==> config.mk <==
export PLATFORM = ihp-sg13g2
export DESIGN_NAME = uart_rx_hold
export DESIGN_NICKNAME = d
export VERILOG_FILES = /design/src/rtl/uart_rx_hold.sv
export SDC_FILE = /design/constraint.sdc
export NUM_CORES = 1
export LEC_CHECK = 0
export BUFFER_PORTS_ARGS = -buffer_cell sg13g2_buf_2
export CAP_MARGIN = 30
export CELL_PAD_IN_SITES_DETAIL_PLACEMENT = 0
export CELL_PAD_IN_SITES_GLOBAL_PLACEMENT = 1
export CORE_UTILIZATION = 33
export DETAILED_ROUTE_END_ITERATION = 8
export GPL_ROUTABILITY_DRIVEN = 1
export PLACE_DENSITY_LB_ADDON = 0.1
export SYNTH_ARGS = -nofsm -noshare
export SYNTH_HDL_FRONTEND = slang
export SYNTH_SLANG_ARGS = --single-unit
==> constraint.sdc <==
create_clock -name clk -period 1.06 [get_ports clk]
set_input_delay 0.212 -clock clk [delete_from_list [all_inputs] [get_ports clk]]
set_output_delay 0.212 -clock clk [all_outputs]
set_load 0.1 [all_outputs]
==> src/rtl/uart_rx_hold.sv <==
`default_nettype none
// ============================================================================
// Module   : uart_rx_hold
// Brief    : 8N1 UART receiver with a one-byte hold register, frame-error
//            pulse and sticky overrun flag.
// Revision : 1.0
// ============================================================================
module uart_rx_hold #(
  parameter int CLKS_PER_BIT = 87
) (
  input  logic       clk,
  input  logic       rst_n,
  input  logic       i_Rx_Serial,
  input  logic       i_Rx_Next,
  output logic       o_Rx_DV,
  output logic [7:0] o_Rx_Byte,
  output logic       o_Rx_Overrun,
  output logic       o_Rx_FrameErr
);

  localparam int CW = $clog2(CLKS_PER_BIT);
  localparam int HALF = (CLKS_PER_BIT - 1) / 2;
  localparam logic [CW-1:0] HALF_C = HALF[CW-1:0];
  localparam logic [CW-1:0] LAST_C = CW'(CLKS_PER_BIT - 1);

  typedef enum logic [2:0] {
    IDLE    = 3'd0,
    START   = 3'd1,
    DATA    = 3'd2,
    STOP    = 3'd3,
    CLEANUP = 3'd4
  } state_t;

  state_t        state, state_d;
  logic [CW-1:0] cnt, cnt_d;
  logic [2:0]    idx, idx_d;
  logic [7:0]    shift, shift_d;
  logic          sync1, rx_s;
  logic          nxt_q;
  logic          stop_good, stop_bad;
  logic          consume;

  assign consume = i_Rx_Next & ~nxt_q & o_Rx_DV;

  always_ff @(posedge clk) begin
    if (!rst_n) begin
      sync1 <= 1'b1;
      rx_s  <= 1'b1;
      state <= IDLE;
      cnt   <= '0;
      idx   <= '0;
      shift <= '0;
    end else begin
      sync1 <= i_Rx_Serial;
      rx_s  <= sync1;
      state <= state_d;
      cnt   <= cnt_d;
      idx   <= idx_d;
      shift <= shift_d;
    end
  end

  always_comb begin
    state_d   = state;
    cnt_d     = cnt;
    idx_d     = idx;
    shift_d   = shift;
    stop_good = 1'b0;
    stop_bad  = 1'b0;
    case (state)
      IDLE: begin
        cnt_d = '0;
        idx_d = '0;
        if (!rx_s) state_d = START;
      end
      START: begin
        // Re-check the line mid start bit so short low glitches are ignored
        if (cnt == HALF_C) begin
          cnt_d   = '0;
          idx_d   = '0;
          state_d = rx_s ? IDLE : DATA;
        end else begin
          cnt_d = cnt + CW'(1);
        end
      end
      DATA: begin
        if (cnt == LAST_C) begin
          cnt_d        = '0;
          shift_d[idx] = rx_s;
          if (idx == 3'd7) state_d = STOP;
          else             idx_d   = idx + 3'd1;
        end else begin
          cnt_d = cnt + CW'(1);
        end
      end
      STOP: begin
        if (cnt == LAST_C) begin
          cnt_d     = '0;
          stop_good = rx_s;
          stop_bad  = ~rx_s;
          state_d   = CLEANUP;
        end else begin
          cnt_d = cnt + CW'(1);
        end
      end
      CLEANUP: state_d = IDLE;
      default: state_d = IDLE;
    endcase
  end

  // A load in the same cycle as a consume takes priority over the clear
  always_ff @(posedge clk) begin
    if (!rst_n) begin
      nxt_q         <= 1'b0;
      o_Rx_DV       <= 1'b0;
      o_Rx_Byte     <= 8'h00;
      o_Rx_Overrun  <= 1'b0;
      o_Rx_FrameErr <= 1'b0;
    end else begin
      nxt_q         <= i_Rx_Next;
      o_Rx_FrameErr <= stop_bad;
      if (consume) begin
        o_Rx_DV      <= 1'b0;
        o_Rx_Overrun <= 1'b0;
      end
      if (stop_good) begin
        if (!o_Rx_DV || consume) begin
          o_Rx_Byte <= shift;
          o_Rx_DV   <= 1'b1;
        end else begin
          o_Rx_Overrun <= 1'b1;
        end
      end
    end
  end

endmodule
`default_nettype wire

== Word level (Yosys, flattened, before mapping) ==
Index checks and enable logic that the tools add are counted.

* $add $sub $neg: 2
* Magnitude comparators: 2
* Equality and inequality tests: 12
* Muxes and demuxes: 25
* Bitwise gates (word level): 4
* Reduce and logical (&&, ||, !) cells: 12

{| class="wikitable"
|+ Operators by type and width
! kind !! number
|-
| $mux 3 || 8
|-
| $pmux 7 s3 || 1
|-
| $mux 7 || 2
|-
| $ne 2x2->1 const B || 6
|-
| $pmux 3 s4 || 1
|-
| $mux 1 || 9
|-
| $pmux 3 s3 || 1
|-
| $bwmux 8 || 1
|-
| $add 7x1->7 const B || 1
|-
| $eq 7x6->1 const B || 1
|-
| $eq 7x7->1 const B || 1
|-
| $eq 3x2->1 const B || 2
|-
| $reduce_bool 3->1 || 2
|-
| $reduce_and 5->1 || 1
|-
| $lt 3x4->1 const B || 1
|-
| $reduce_and 2->1 || 2
|-
| $reduce_and 4->1 || 1
|-
| $add 3x1->3 const B || 1
|-
| $demux 1 s3 || 1
|-
| $eq 3x1->1 const B || 1
|-
| $eq 3x3->1 const B || 1
|-
| $ge 3x1->1 const B || 1
|-
| $logic_not 3->1 || 1
|-
| $reduce_and 3->1 || 1
|-
| other kinds (7) || 9
|}

* Register bits after elaboration: 35
* Input bits: 4
* Output and inout port bits: 11
* Word-level logic and storage cells: 68

== Longest topological paths before layout ==
Gate-level depths: netlist of the first run.

* Word-level depth: 6
* Depth in mapped cells: 6
* Gate-level depth less buffers: 5

== Worst setup path before layout of the first run ==
OpenSTA, ideal clock, no wires.

* Path kind: flip-flop to flip-flop
* Start: register o_Rx_DV
* End: register o_Rx_Byte[6]
* Setup time: 0.117 ns
* Data arrival time: 1.025 ns
* Setup slack: -0.082 ns
* Cell stages (with the launch flop): 6
* Buffers on the path: 1
* Cells stage by stage: dfrbpq_1 > nand2b_1 > nand4_1 > buf_4 > mux2_1 > and2_1

* Longest elaborated chain between the ends: 3
* Elaborated cells between the ends (all ways): 4
* Classes of those cells: 1 x bitwise; 3 x reduce/logical

{| class="wikitable"
|+ RTL lines
! element !! line !! text
|-
| start, declared || 15 || <nowiki>output logic o_Rx_DV,</nowiki>
|-
| start signal, assigned || 115 || <nowiki>o_Rx_DV <= 1'b0;</nowiki>
|-
| start signal, assigned || 123 || <nowiki>o_Rx_DV <= 1'b0;</nowiki>
|-
| start signal, assigned || 129 || <nowiki>o_Rx_DV <= 1'b1;</nowiki>
|-
| $and 1x1->1 / $logic_not 1->1 (equally long branches) || 43, 127 ||
|-
| $logic_or 1x1->1 * || 127 || <nowiki>if (!o_Rx_DV || consume) begin</nowiki>
|-
| $reduce_and 2->1 (no line) * || - ||
|-
| end signal, assigned || 128 || <nowiki>o_Rx_Byte <= shift;</nowiki>
|-
| end, declared || 16 || <nowiki>output logic [7:0] o_Rx_Byte,</nowiki>
|}

Mark *: on every way between the ends. The rest lies on a longest branch, timed or not.
A chain may end at the register's enable or synchronous reset.

== Final worst setup path of the first run ==
* Start: register cnt[1]
* End: register shift[2]

* Longest elaborated chain between the ends: 2

{| class="wikitable"
|+ RTL lines
! element !! line !! text
|-
| start, declared || 35 || <nowiki>logic [CW-1:0] cnt, cnt_d;</nowiki>
|-
| start signal, assigned || 57 || <nowiki>cnt <= cnt_d;</nowiki>
|-
| $eq 7x7->1 || 87 || <nowiki>if (cnt == LAST_C) begin</nowiki>
|-
| $reduce_and 2->1 (no line) || - ||
|-
| end signal, assigned || 59 || <nowiki>shift <= shift_d;</nowiki>
|-
| end, declared || 37 || <nowiki>logic [7:0] shift, shift_d;</nowiki>
|}

No other way between the ends.

==> impl_results.md, run 1 <==
- Reg2Reg Setup Slack: -0.09 ns
- Failing checks: setup timing
- Count of cell types in the netlist: 31
- Critical-path top delay cell: dfrbpq_2
- Reg-to-Reg Start: cnt[1]
- Fin cells: 290
- Clock sink count: 35
- Simple-Gate Fraction of Synth Area: 24.6%
- Max Clock Freq: 0.872 GHz
- Post-Place Cells: 264
- Final setup vio count: 24
- Share of the clock period used by the worst path: 108%
- Dpl hpwl: 4140 um
- Buffers on Ports: 14
- Vias/cell: 5.08
- Die H: 134 um
- Hold EP: sync1
- Setup crit end kind: flip-flop
- Clk root buf: buf_4
- Max-Cap Viols: 0
- Leakage: 330 nW
- Post-synthesis xor/xnor area fraction: 2.25%
- Reg-to-reg critical path endpoint: shift[2]
- Warnings from Yosys: 1
- Register area share after synthesis: 53.2%
- Largest net degree at the start of global routing: 9
- Initial Util: 34.6%
- Die area: 17900 um^2
- Routed WL: 5450 um
- Max-fanout violation count: 0
- Io pins: 15
- Worst hold path startpoint: i_Rx_Serial
- Slowest stage delay, CP: 0.20 ns
- CP startpoint kind: flip-flop
- WL/cell: 18.8 um
- Power density cells: 595 nW/um^2
- Min Clock Period, post-route: 1.15 ns
- P_sw: 0.375 mW
- Sw Share: 14.9%
- DRC: 0
- GRT overflow: 0
- Share of cells above drive strength 1: 18.3%
- Placed Area: 3860 um^2
- Beginning of the critical path: cnt[1]
- Cts hold-fix bufs: 0
- Register clock-pin slew on the reported worst setup and hold paths: 0.04 ns
- Num tapcells: 0
- Setup WS pre-CTS: -0.0696 ns
- Fillers: 603
- Ys flop type: dfrbpq_1
- Cell area after synthesis: 3220 um^2
- CTS Buffer Depth: 2
- Vias: 1473
- Arrival @ worst endpoint: 1.25 ns
- Initial antenna violation count: 0
- Peak supply drop: 5.30 mV
- TritonRoute pass-1 iters: 4
- CTS tree: built
- CTS HTree Levels: 3
- Total power: 2.51 mW
- Metal4 Wirelength: 107 um
- Core footprint: 9300 um^2
- Vias in the first global route: 1560
- Largest family of logic cells by synthesized area: simple AND/OR/NAND/NOR gates
- Hold Worst Slack: 0.148 ns
- Max-slew violation count: 0
- TritonCTS buffer count: 9
- Syn Inst Count: 180
- Outcome: finished with violations
- Slew headroom: 91.3%
- Reg power frac: 71.3%
- First-pass GRT wire length: 9170 um
- Critical Path Fanout Max: 8
- DRT Metal2 WL: 2870 um
- Crit Path Category: reg -> reg
- Die W: 134 um
- CP Data Required Time: 1.17 ns
- 1st-iter DRT viols: 86
- Routability cong.: 0.437
- Avg Inst Size Synth: 17.9 um^2
- Worst hold path type: in -> reg
- Hold Crit Depth: 2
- R2R cell count: 7
- Std cell rows: 25
- Final hold violation count: 0
- Antenna diodes: 0
- Fin worst setup slack: -0.0874 ns
- Int Power: 2.13 mW
- RSZ-0062 raised after global routing: true
- Final clock skew: 0.00711 ns
- WL Metal3: 2480 um
- All-layer global routing usage: 4.68%
- Synthesis-stage register bit count: 35
- Worst skew pair latency: 0.23 ns
- Slew @ Worst Pin: 0.219 ns
- Clock network fraction of total power: 25.9%
- CP cell instances: nand3b_1 -> nor3_2 -> buf_2 -> buf_8 -> nand3_1 -> mux2_1 -> and2_1
- Antenna viol nets, final: 0
- Logic pwr share: 2.7%
- Mux share of post-synthesis cell area: 10.1%
- Final nets: 291
- Finished Cell Area: 4220 um^2
- Top Layer Used: Metal4
- Compound-Gate Fraction of Synth Area: 6.25%
- Area growth, synth to finish: 31.0%
-- repair_timing --
item                                   CTS  global route
endpoints found under the hold margin    0             0
setup buffers                            9             6
setup endpoints to repair               30            32
resized for setup                       10            13
pin swaps                                9            12
-- layer usage --
metal	up-vias	GRT usage [%]
Metal4	0	0
Metal1	828	-
Metal3	30	7.89
Metal5	-	0
Metal2	615	11.2
-- through the flow --
step,TNS [ns],utilization (%)
finish,-1.39,45.4
global route,-4.40,45.4
CTS,-1.08,44.4
detailed placement,-0.950,41.6
global placement,-0.528,41.6
floorplan,0,-
-- kinds of logic (layout without fill, tap and decap cells) --
logic type,Yosys count,count (layout)
AOI/OAI and AO/OA,21,21
xor gates and xnor gates,5,5
buffers and inverters,15,91
DFF,35,35
muxes,18,18
other,1,35
and+or+nand+nor,85,85
-- worst max-delay path by stage --
stage              endpoint  slack, ns  cells past startpoint
6_report           shift[2]      -0.09                      7
3_3_place_gp   o_Rx_Byte[2]      -0.05                      7
2_1_floorplan  o_Rx_Byte[6]       0.05                      6
5_1_grt            shift[2]      -0.18                      7
4_1_cts        o_Rx_Byte[4]      -0.08                      6
3_5_place_dp   o_Rx_Byte[4]      -0.07                      6
-- synth_stat cells (all sizes together) (3+ instances only) --
master | n | area [um^2]
mux2 | 18 | 327
nand2b | 8 | 78.0
nand2 | 6 | 43.5
buf | 8 | 68.9
nor2 | 12 | 87.1
inv | 7 | 38.1
nand4 | 3 | 32.7
and2 | 19 | 172
a21oi | 7 | 63.5
nor3 | 9 | 96.2
o21ai | 11 | 99.8
nor4 | 3 | 32.7
xor2 | 4 | 58.1
nor2b | 6 | 54.4
nand3 | 13 | 118
dfrbpq | 35 | 1710
-- sequential cells by signal (all words and copies together), names as in the netlist --
register / count
sync1: 1
o_Rx_DV: 1
shift: 8
o_Rx_FrameErr: 1
idx: 3
state: 3
rx_s: 1
cnt: 7
o_Rx_Overrun: 1
nxt_q: 1
o_Rx_Byte: 8
-- placed cells by master, fill, tap and decap left out, drive strengths merged, types with 3 or more instances in the layout --
cell     n
nand4    3
nor4     3
nand3   13
o21ai   11
mux2    18
buf     79
nor2b    6
nand2    6
nor2    12
a21oi    7
tiehi   35
xor2     4
dfrbpq  35
nor3     9
nand2b   8
inv     12
and2    19
-- area by class of cell --
class                      count  area, um^2  share of cell area [%]
multi-input combinational    129        1440                    34.1
tie                           35         254                    6.02
timing repair buffer          70         608                    14.4
sequential                    35        1720                    40.8
clock buffer                   9         131                    3.10
clock inverter                 5        27.2                   0.645
inverter                       7        38.1                   0.903
-- power groups by stage --
stage	registers [mW]	logic, mW	clock network, mW
4_1_cts	1.79	0.0646	0.686
5_1_grt	1.79	0.0777	0.745
6_report	1.79	0.0681	0.651
2_1_floorplan	1.81	0.0430	0
3_5_place_dp	1.81	0.0629	0
3_3_place_gp	1.81	0.0633	0
-- worst max-delay path, delay by kind of cell, from the launching register on --
kind | cells | cell delay (ns)
and+or+nand+nor | 4 | 0.47
buffers and inverters | 2 | 0.21
DFF | 1 | 0.20
muxes | 1 | 0.15
Power figures use the tool's default switching activity.
==> inputs of run 2 (changes only) <==
CORE_ASPECT_RATIO = 0.7   (was not set)
CORE_MARGIN = 24   (was not set)
clock period = 1.3 ns   (was 1.06 ns; I/O delays follow)
==> run 2 against run 1 <==
  * The flow now finishes without violations
  * Worst setup slack gained 0.16 ns
  * Global-route usage fell by 0.98 points
  * Routed wire length barely moved
  * Hold slack improved by 0.033 ns
  * Die area rose by 21%
  * Core utilization decreased by 4.0 points
  * Sequential cell count is the same
  * Combinational power fell by 23%
  * Register-to-register slack better by 0.16 ns
  * Sequential share of layout area increased by 3.6 points
  * Sequential power shrank 18%
  * Clock-buffer cell count stayed put
  * Critical path type unchanged
  * Critical endpoint is now o_Rx_Byte[1]
  * Largest power group unchanged
==> impl_results.md, run 2 (synthesized netlist as in run 1, its figures left out) <==
- Outcome: finished, final reports clean
- Leakage: 353 nW
- Hold Worst Slack: 0.181 ns
- Slew @ Worst Pin: 0.254 ns
- Clock sink count: 35
- Die area: 21700 um^2
- Share of cells above drive strength 1: 12.6%
- Max-slew violation count: 0
- Fin cells: 253
- Crit Path Category: reg -> reg
- Arrival @ worst endpoint: 1.34 ns
- Buffers on Ports: 14
- Die H: 131 um
- Finished Cell Area: 3860 um^2
- Initial antenna violation count: 0
- Final nets: 254
- Min Clock Period, post-route: 1.23 ns
- Share of the clock period used by the worst path: 94.8%
- Vias: 1395
- WL/cell: 21.5 um
- Post-Place Cells: 235
- Power density cells: 527 nW/um^2
- Dpl hpwl: 4150 um
- Routed WL: 5450 um
- Final clock skew: 0.00676 ns
- Reg power frac: 71.6%
- Register clock-pin slew on the reported worst setup and hold paths: 0.04 ns
- CTS Buffer Depth: 2
- CTS HTree Levels: 3
- CTS tree: built
- Initial Util: 34.5%
- TritonCTS buffer count: 9
- Peak supply drop: 3.72 mV
- Logic pwr share: 2.6%
- Max Clock Freq: 0.812 GHz
- Routability cong.: 0.468
- All-layer global routing usage: 3.69%
- 1st-iter DRT viols: 130
- Slew headroom: 89.9%
- P_sw: 0.300 mW
- Hold Crit Depth: 3
- Worst hold path type: in -> reg
- Std cell rows: 21
- Largest regs: o_Rx_Byte: 8 flops, shift: 8 flops, cnt: 7 flops
- Vias in the first global route: 1434
- Int Power: 1.74 mW
- Antenna viol nets, final: 0
- Max-fanout violation count: 0
- Io pins: 15
- Critical Path Fanout Max: 8
- Final core occ: 41.4%
- CP Data Required Time: 1.41 ns
- Final hold violation count: 0
- Sw Share: 14.7%
- Clk root buf: buf_4
- Max-Cap Viols: 0
- Antenna diodes: 0
- CP startpoint kind: flip-flop
- Core footprint: 9340 um^2
- TritonRoute pass-1 iters: 4
- Area growth, synth to finish: 19.9%
- Vias/cell: 5.51
- First-pass GRT wire length: 8790 um
- Setup crit end kind: flip-flop
- Worst skew pair latency: 0.23 ns
- R2R cell count: 7
- Clock network fraction of total power: 25.8%
- Die W: 166 um
- Largest net degree at the start of global routing: 9
- Num tapcells: 0
- Commonest non-fill, non-tap cells in the layout: 35 x dfrbpq_1, 35 x tiehi, 19 x and2_1
- Setup TNS: 0 ns
- Placed Area: 3640 um^2
- Final setup vio count: 0
- GRT overflow: 0
- DRC: 0
-- run 2: layer usage --
layer	vias to the layer above	track usage, %	part of all wire (%)	routed length (um)
Metal1	754	-	-	-
Metal2	612	7.63	46	2490
Metal3	29	7.12	52	2850
Metal4	0	0.0408	2.0	109
Metal5	-	0	0	0
-- run 2: final cells by class --
class | count | area (um^2)
Clock buffer | 9 | 131
Clock inverter | 5 | 27.2
Fill cell | 597 | 5470
Inverter | 7 | 38.1
Multi-Input combinational cell | 129 | 1410
Sequential cell | 35 | 1710
Tie cell | 35 | 254
Timing Repair Buffer | 33 | 292
-- run 2: repair_timing --
action                     CTS  global route
setup buffers                0             4
setup endpoints to repair    0            15
hold buffers                 0             0
gates resized for setup      0             5
-- run 2: worst paths after layout --
check             from            to  slack, ns
max reg2reg     cnt[6]  o_Rx_Byte[1]       0.07
min reg2reg      sync1          rx_s       0.28
max             cnt[6]  o_Rx_Byte[1]       0.07
min          i_Rx_Next         nxt_q       0.18
-- run 2: worst max-delay path, cell delays in order (launching register included) --
cell and delay [ns]:
dfrbpq_1 0.24, nand3b_1 0.15, nor3_2 0.13, buf_2 0.11, nand4_1 0.11, buf_4 0.14
mux2_1 0.15, and2_1 0.09
-- run 2: through the flow --
stage / total power [mW] / setup WS, ns
5_1_grt: 2.12 / -0.00144
3_5_place_dp: 1.53 / 0.0736
4_1_cts: 2.05 / 0.0505
2_1_floorplan: 1.51 / 0.158
3_3_place_gp: 1.53 / 0.0644
6_report: 2.04 / 0.0679
-- run 2: power groups by stage --
stage	sequential [mW]	combinational (mW)	clock [mW]
global route	1.46	0.0599	0.600
detailed placement	1.48	0.0501	0
floorplan	1.48	0.0351	0
CTS	1.46	0.0503	0.545
finish	1.46	0.0524	0.526
global placement	1.48	0.0495	0
==> inputs of run 3 (changes only) <==
ABC_AREA = 1   (was not set)
==> run 3 against run 2 <==
  * Core utilization fell by 1.0 points
  * Sequential share of layout area rose by 0.79 points
  * Via count rose by 7.7%
  * Clock power rose by 2%
  * Synthesized cell count rose by 21%
  * Critical path depth rose by 1
  * Highest routed layer unchanged
  * First-iteration DRC count fell by 39%
  * Critical endpoint is now shift[0]
  * Largest power group unchanged
==> impl_results.md, run 3 <==
- Outcome: finished, final reports clean
- Cell area after synthesis: 3270 um^2
- Share of the clock period used by the worst path: 89.3%
- Count of cell types in the netlist: 22
- Post-synthesis xor/xnor area fraction: 1.33%
- Vias/cell: 5.31
- 1st-iter DRT viols: 79
- Leading area contributor after synthesis: dfrbpq_1
- Max-fanout violation count: 0
- Slew headroom: 90.5%
- Largest regs: o_Rx_Byte: 8 flops, shift: 8 flops, cnt: 7 flops
- Io pins: 15
- Clk root buf: buf_4
- Peak supply drop: 5.71 mV
- GRT overflow: 0
- Final setup vio count: 0
- Core footprint: 9410 um^2
- Arrival @ worst endpoint: 1.27 ns
- Vias in the first global route: 1619
- Dpl hpwl: 4520 um
- Worst skew pair latency: 0.23 ns
- Final nets: 284
- Max Clock Freq: 0.861 GHz
- CP Data Required Time: 1.41 ns
- Synth top area cells: dfrbpq_1 53%, nor3_1 7.5%, nor2_1 7.3%, nand2_1 6.4%, a21oi_1 6.1%
- Antenna viol nets, final: 0
- CTS HTree Levels: 3
- Num tapcells: 0
- Synth cell count leaders: 35 x dfrbpq_1, 33 x nor2_1, 29 x nand2_1
- Critical Path Fanout Max: 8
- Commonest non-fill, non-tap cells in the layout: 35 x dfrbpq_1, 35 x tiehi, 33 x nor2_1
- Metal4 Wirelength: 7 um
- Mux share of post-synthesis cell area: 0%
- Compound-Gate Fraction of Synth Area: 6.67%
- TritonCTS buffer count: 9
- WL/cell: 20.3 um
- Warnings from Yosys: 1
- Max-Cap Viols: 0
- Slew @ Worst Pin: 0.239 ns
- Buffers on Ports: 14
- Post-synth top area share: 52.5%
- Largest net degree at the start of global routing: 9
- Largest family of logic cells by synthesized area: simple AND/OR/NAND/NOR gates
- CTS Buffer Depth: 2
- Routability cong.: 0.493
- Ys flop type: dfrbpq_1
- Initial Util: 34.7%
- TritonRoute pass-1 iters: 4
- Final clock skew: 0.00600 ns
- Fin worst setup slack: 0.139 ns
- Synthesis-stage register bit count: 35
- WL Metal3: 3240 um
- Top Layer Used: Metal4
- DRC: 0
- Avg Inst Size Synth: 15.1 um^2
- Top-count cell post-synth: dfrbpq_1
- Finished Cell Area: 3800 um^2
- Routed WL: 5750 um
- Antenna diodes: 0
- First-pass GRT wire length: 9270 um
- RSZ-0062 raised after global routing: false
- Cts hold-fix bufs: 0
- Leakage: 358 nW
- Register area share after synthesis: 52.5%
- Fillers: 619
- Final hold violation count: 0
- Syn Inst Count: 217
- Std cell rows: 21
- Min Clock Period, post-route: 1.16 ns
- CP startpoint kind: flip-flop
- Die H: 131 um
- Simple-Gate Fraction of Synth Area: 32.8%
- Setup WS pre-CTS: 0.126 ns
- Initial antenna violation count: 0
- CTS tree: built
- Vias: 1503
- DRT Metal2 WL: 2510 um
- Area growth, synth to finish: 16.2%
- Share of cells above drive strength 1: 13.1%
- Setup crit end kind: flip-flop
- Register clock-pin slew on the reported worst setup and hold paths: 0.04 ns
- Placed Area: 3640 um^2
- Max-slew violation count: 0
- Setup TNS: 0 ns
- All-layer global routing usage: 3.78%
- Worst hold path type: in -> reg
- Final core occ: 40.3%
- Clock sink count: 35
- Die W: 167 um
- Power density cells: 678 nW/um^2
- Die area: 21900 um^2
- Crit Path Category: reg -> reg
- Hold Worst Slack: 0.180 ns
run 3: per-stage QoR:
step | instances | power, mW
after floorplan | 251 | 1.96
after global placement | 269 | 2.07
after detailed placement | 269 | 2.06
after CTS | 283 | 2.60
after global routing | 283 | 2.74
final | 283 | 2.57
run 3: final cells by class:
type,instances,area (um^2),share of cell area (%)
flip-flops and latches,35,1710,45.2
clock inverters,5,27.2,0.717
inverters,23,134,3.54
repair buffers,24,201,5.31
clock buffers,9,131,3.44
tie cells,35,254,6.69
multi-input cells,152,1330,35.1
run 3: power by group:
| part | internal [mW] | switching (mW) | total (mW) |
|---|---|---|---|
| clock | 0.265 | 0.272 | 0.538 |
| combinational | 0.178 | 0.286 | 0.464 |
| sequential | 1.53 | 0.0384 | 1.57 |
run 3: worst max-delay path, cell delays in order, from the launching register on:
cell and delay [ns]:
dfrbpq_1 0.25, inv_4 0.04, nor3_1 0.14, nand2_2 0.10, buf_1 0.15, nor2_2 0.14, inv_2 0.06, nor3_1 0.10
nor3_1 0.06
run 3: logic make-up (layout without fill, tap and decap cells):
| group | count (synthesis) | in the layout |
|---|---|---|
| AOI/OAI and AO/OA | 24 | 24 |
| xor gates and xnor gates | 3 | 3 |
| buffers and inverters | 29 | 61 |
| DFF | 35 | 35 |
| other | 1 | 35 |
| and+or+nand+nor | 125 | 125 |
run 3: worst paths after layout:
| check | to | cells past startpoint | start | slack, ns |
|---|---|---|---|---|
| min | nxt_q | 3 | i_Rx_Next | 0.18 |
| min reg2reg | rx_s | 1 | sync1 | 0.27 |
| max reg2reg | shift[0] | 8 | cnt[4] | 0.14 |
| max | shift[0] | 8 | cnt[4] | 0.14 |
run 3: repair_timing:
item | in CTS | in global routing
setup buffers | 0 | 0
resized for setup | 0 | 1
setup endpoints to repair | 0 | 1
run 3: routing by layer:
metal   global-route usage, %  vias up
Metal2                   7.41      664
Metal5                      0        -
Metal3                   7.65        3
Metal4                      0        0
Metal1                      -      836
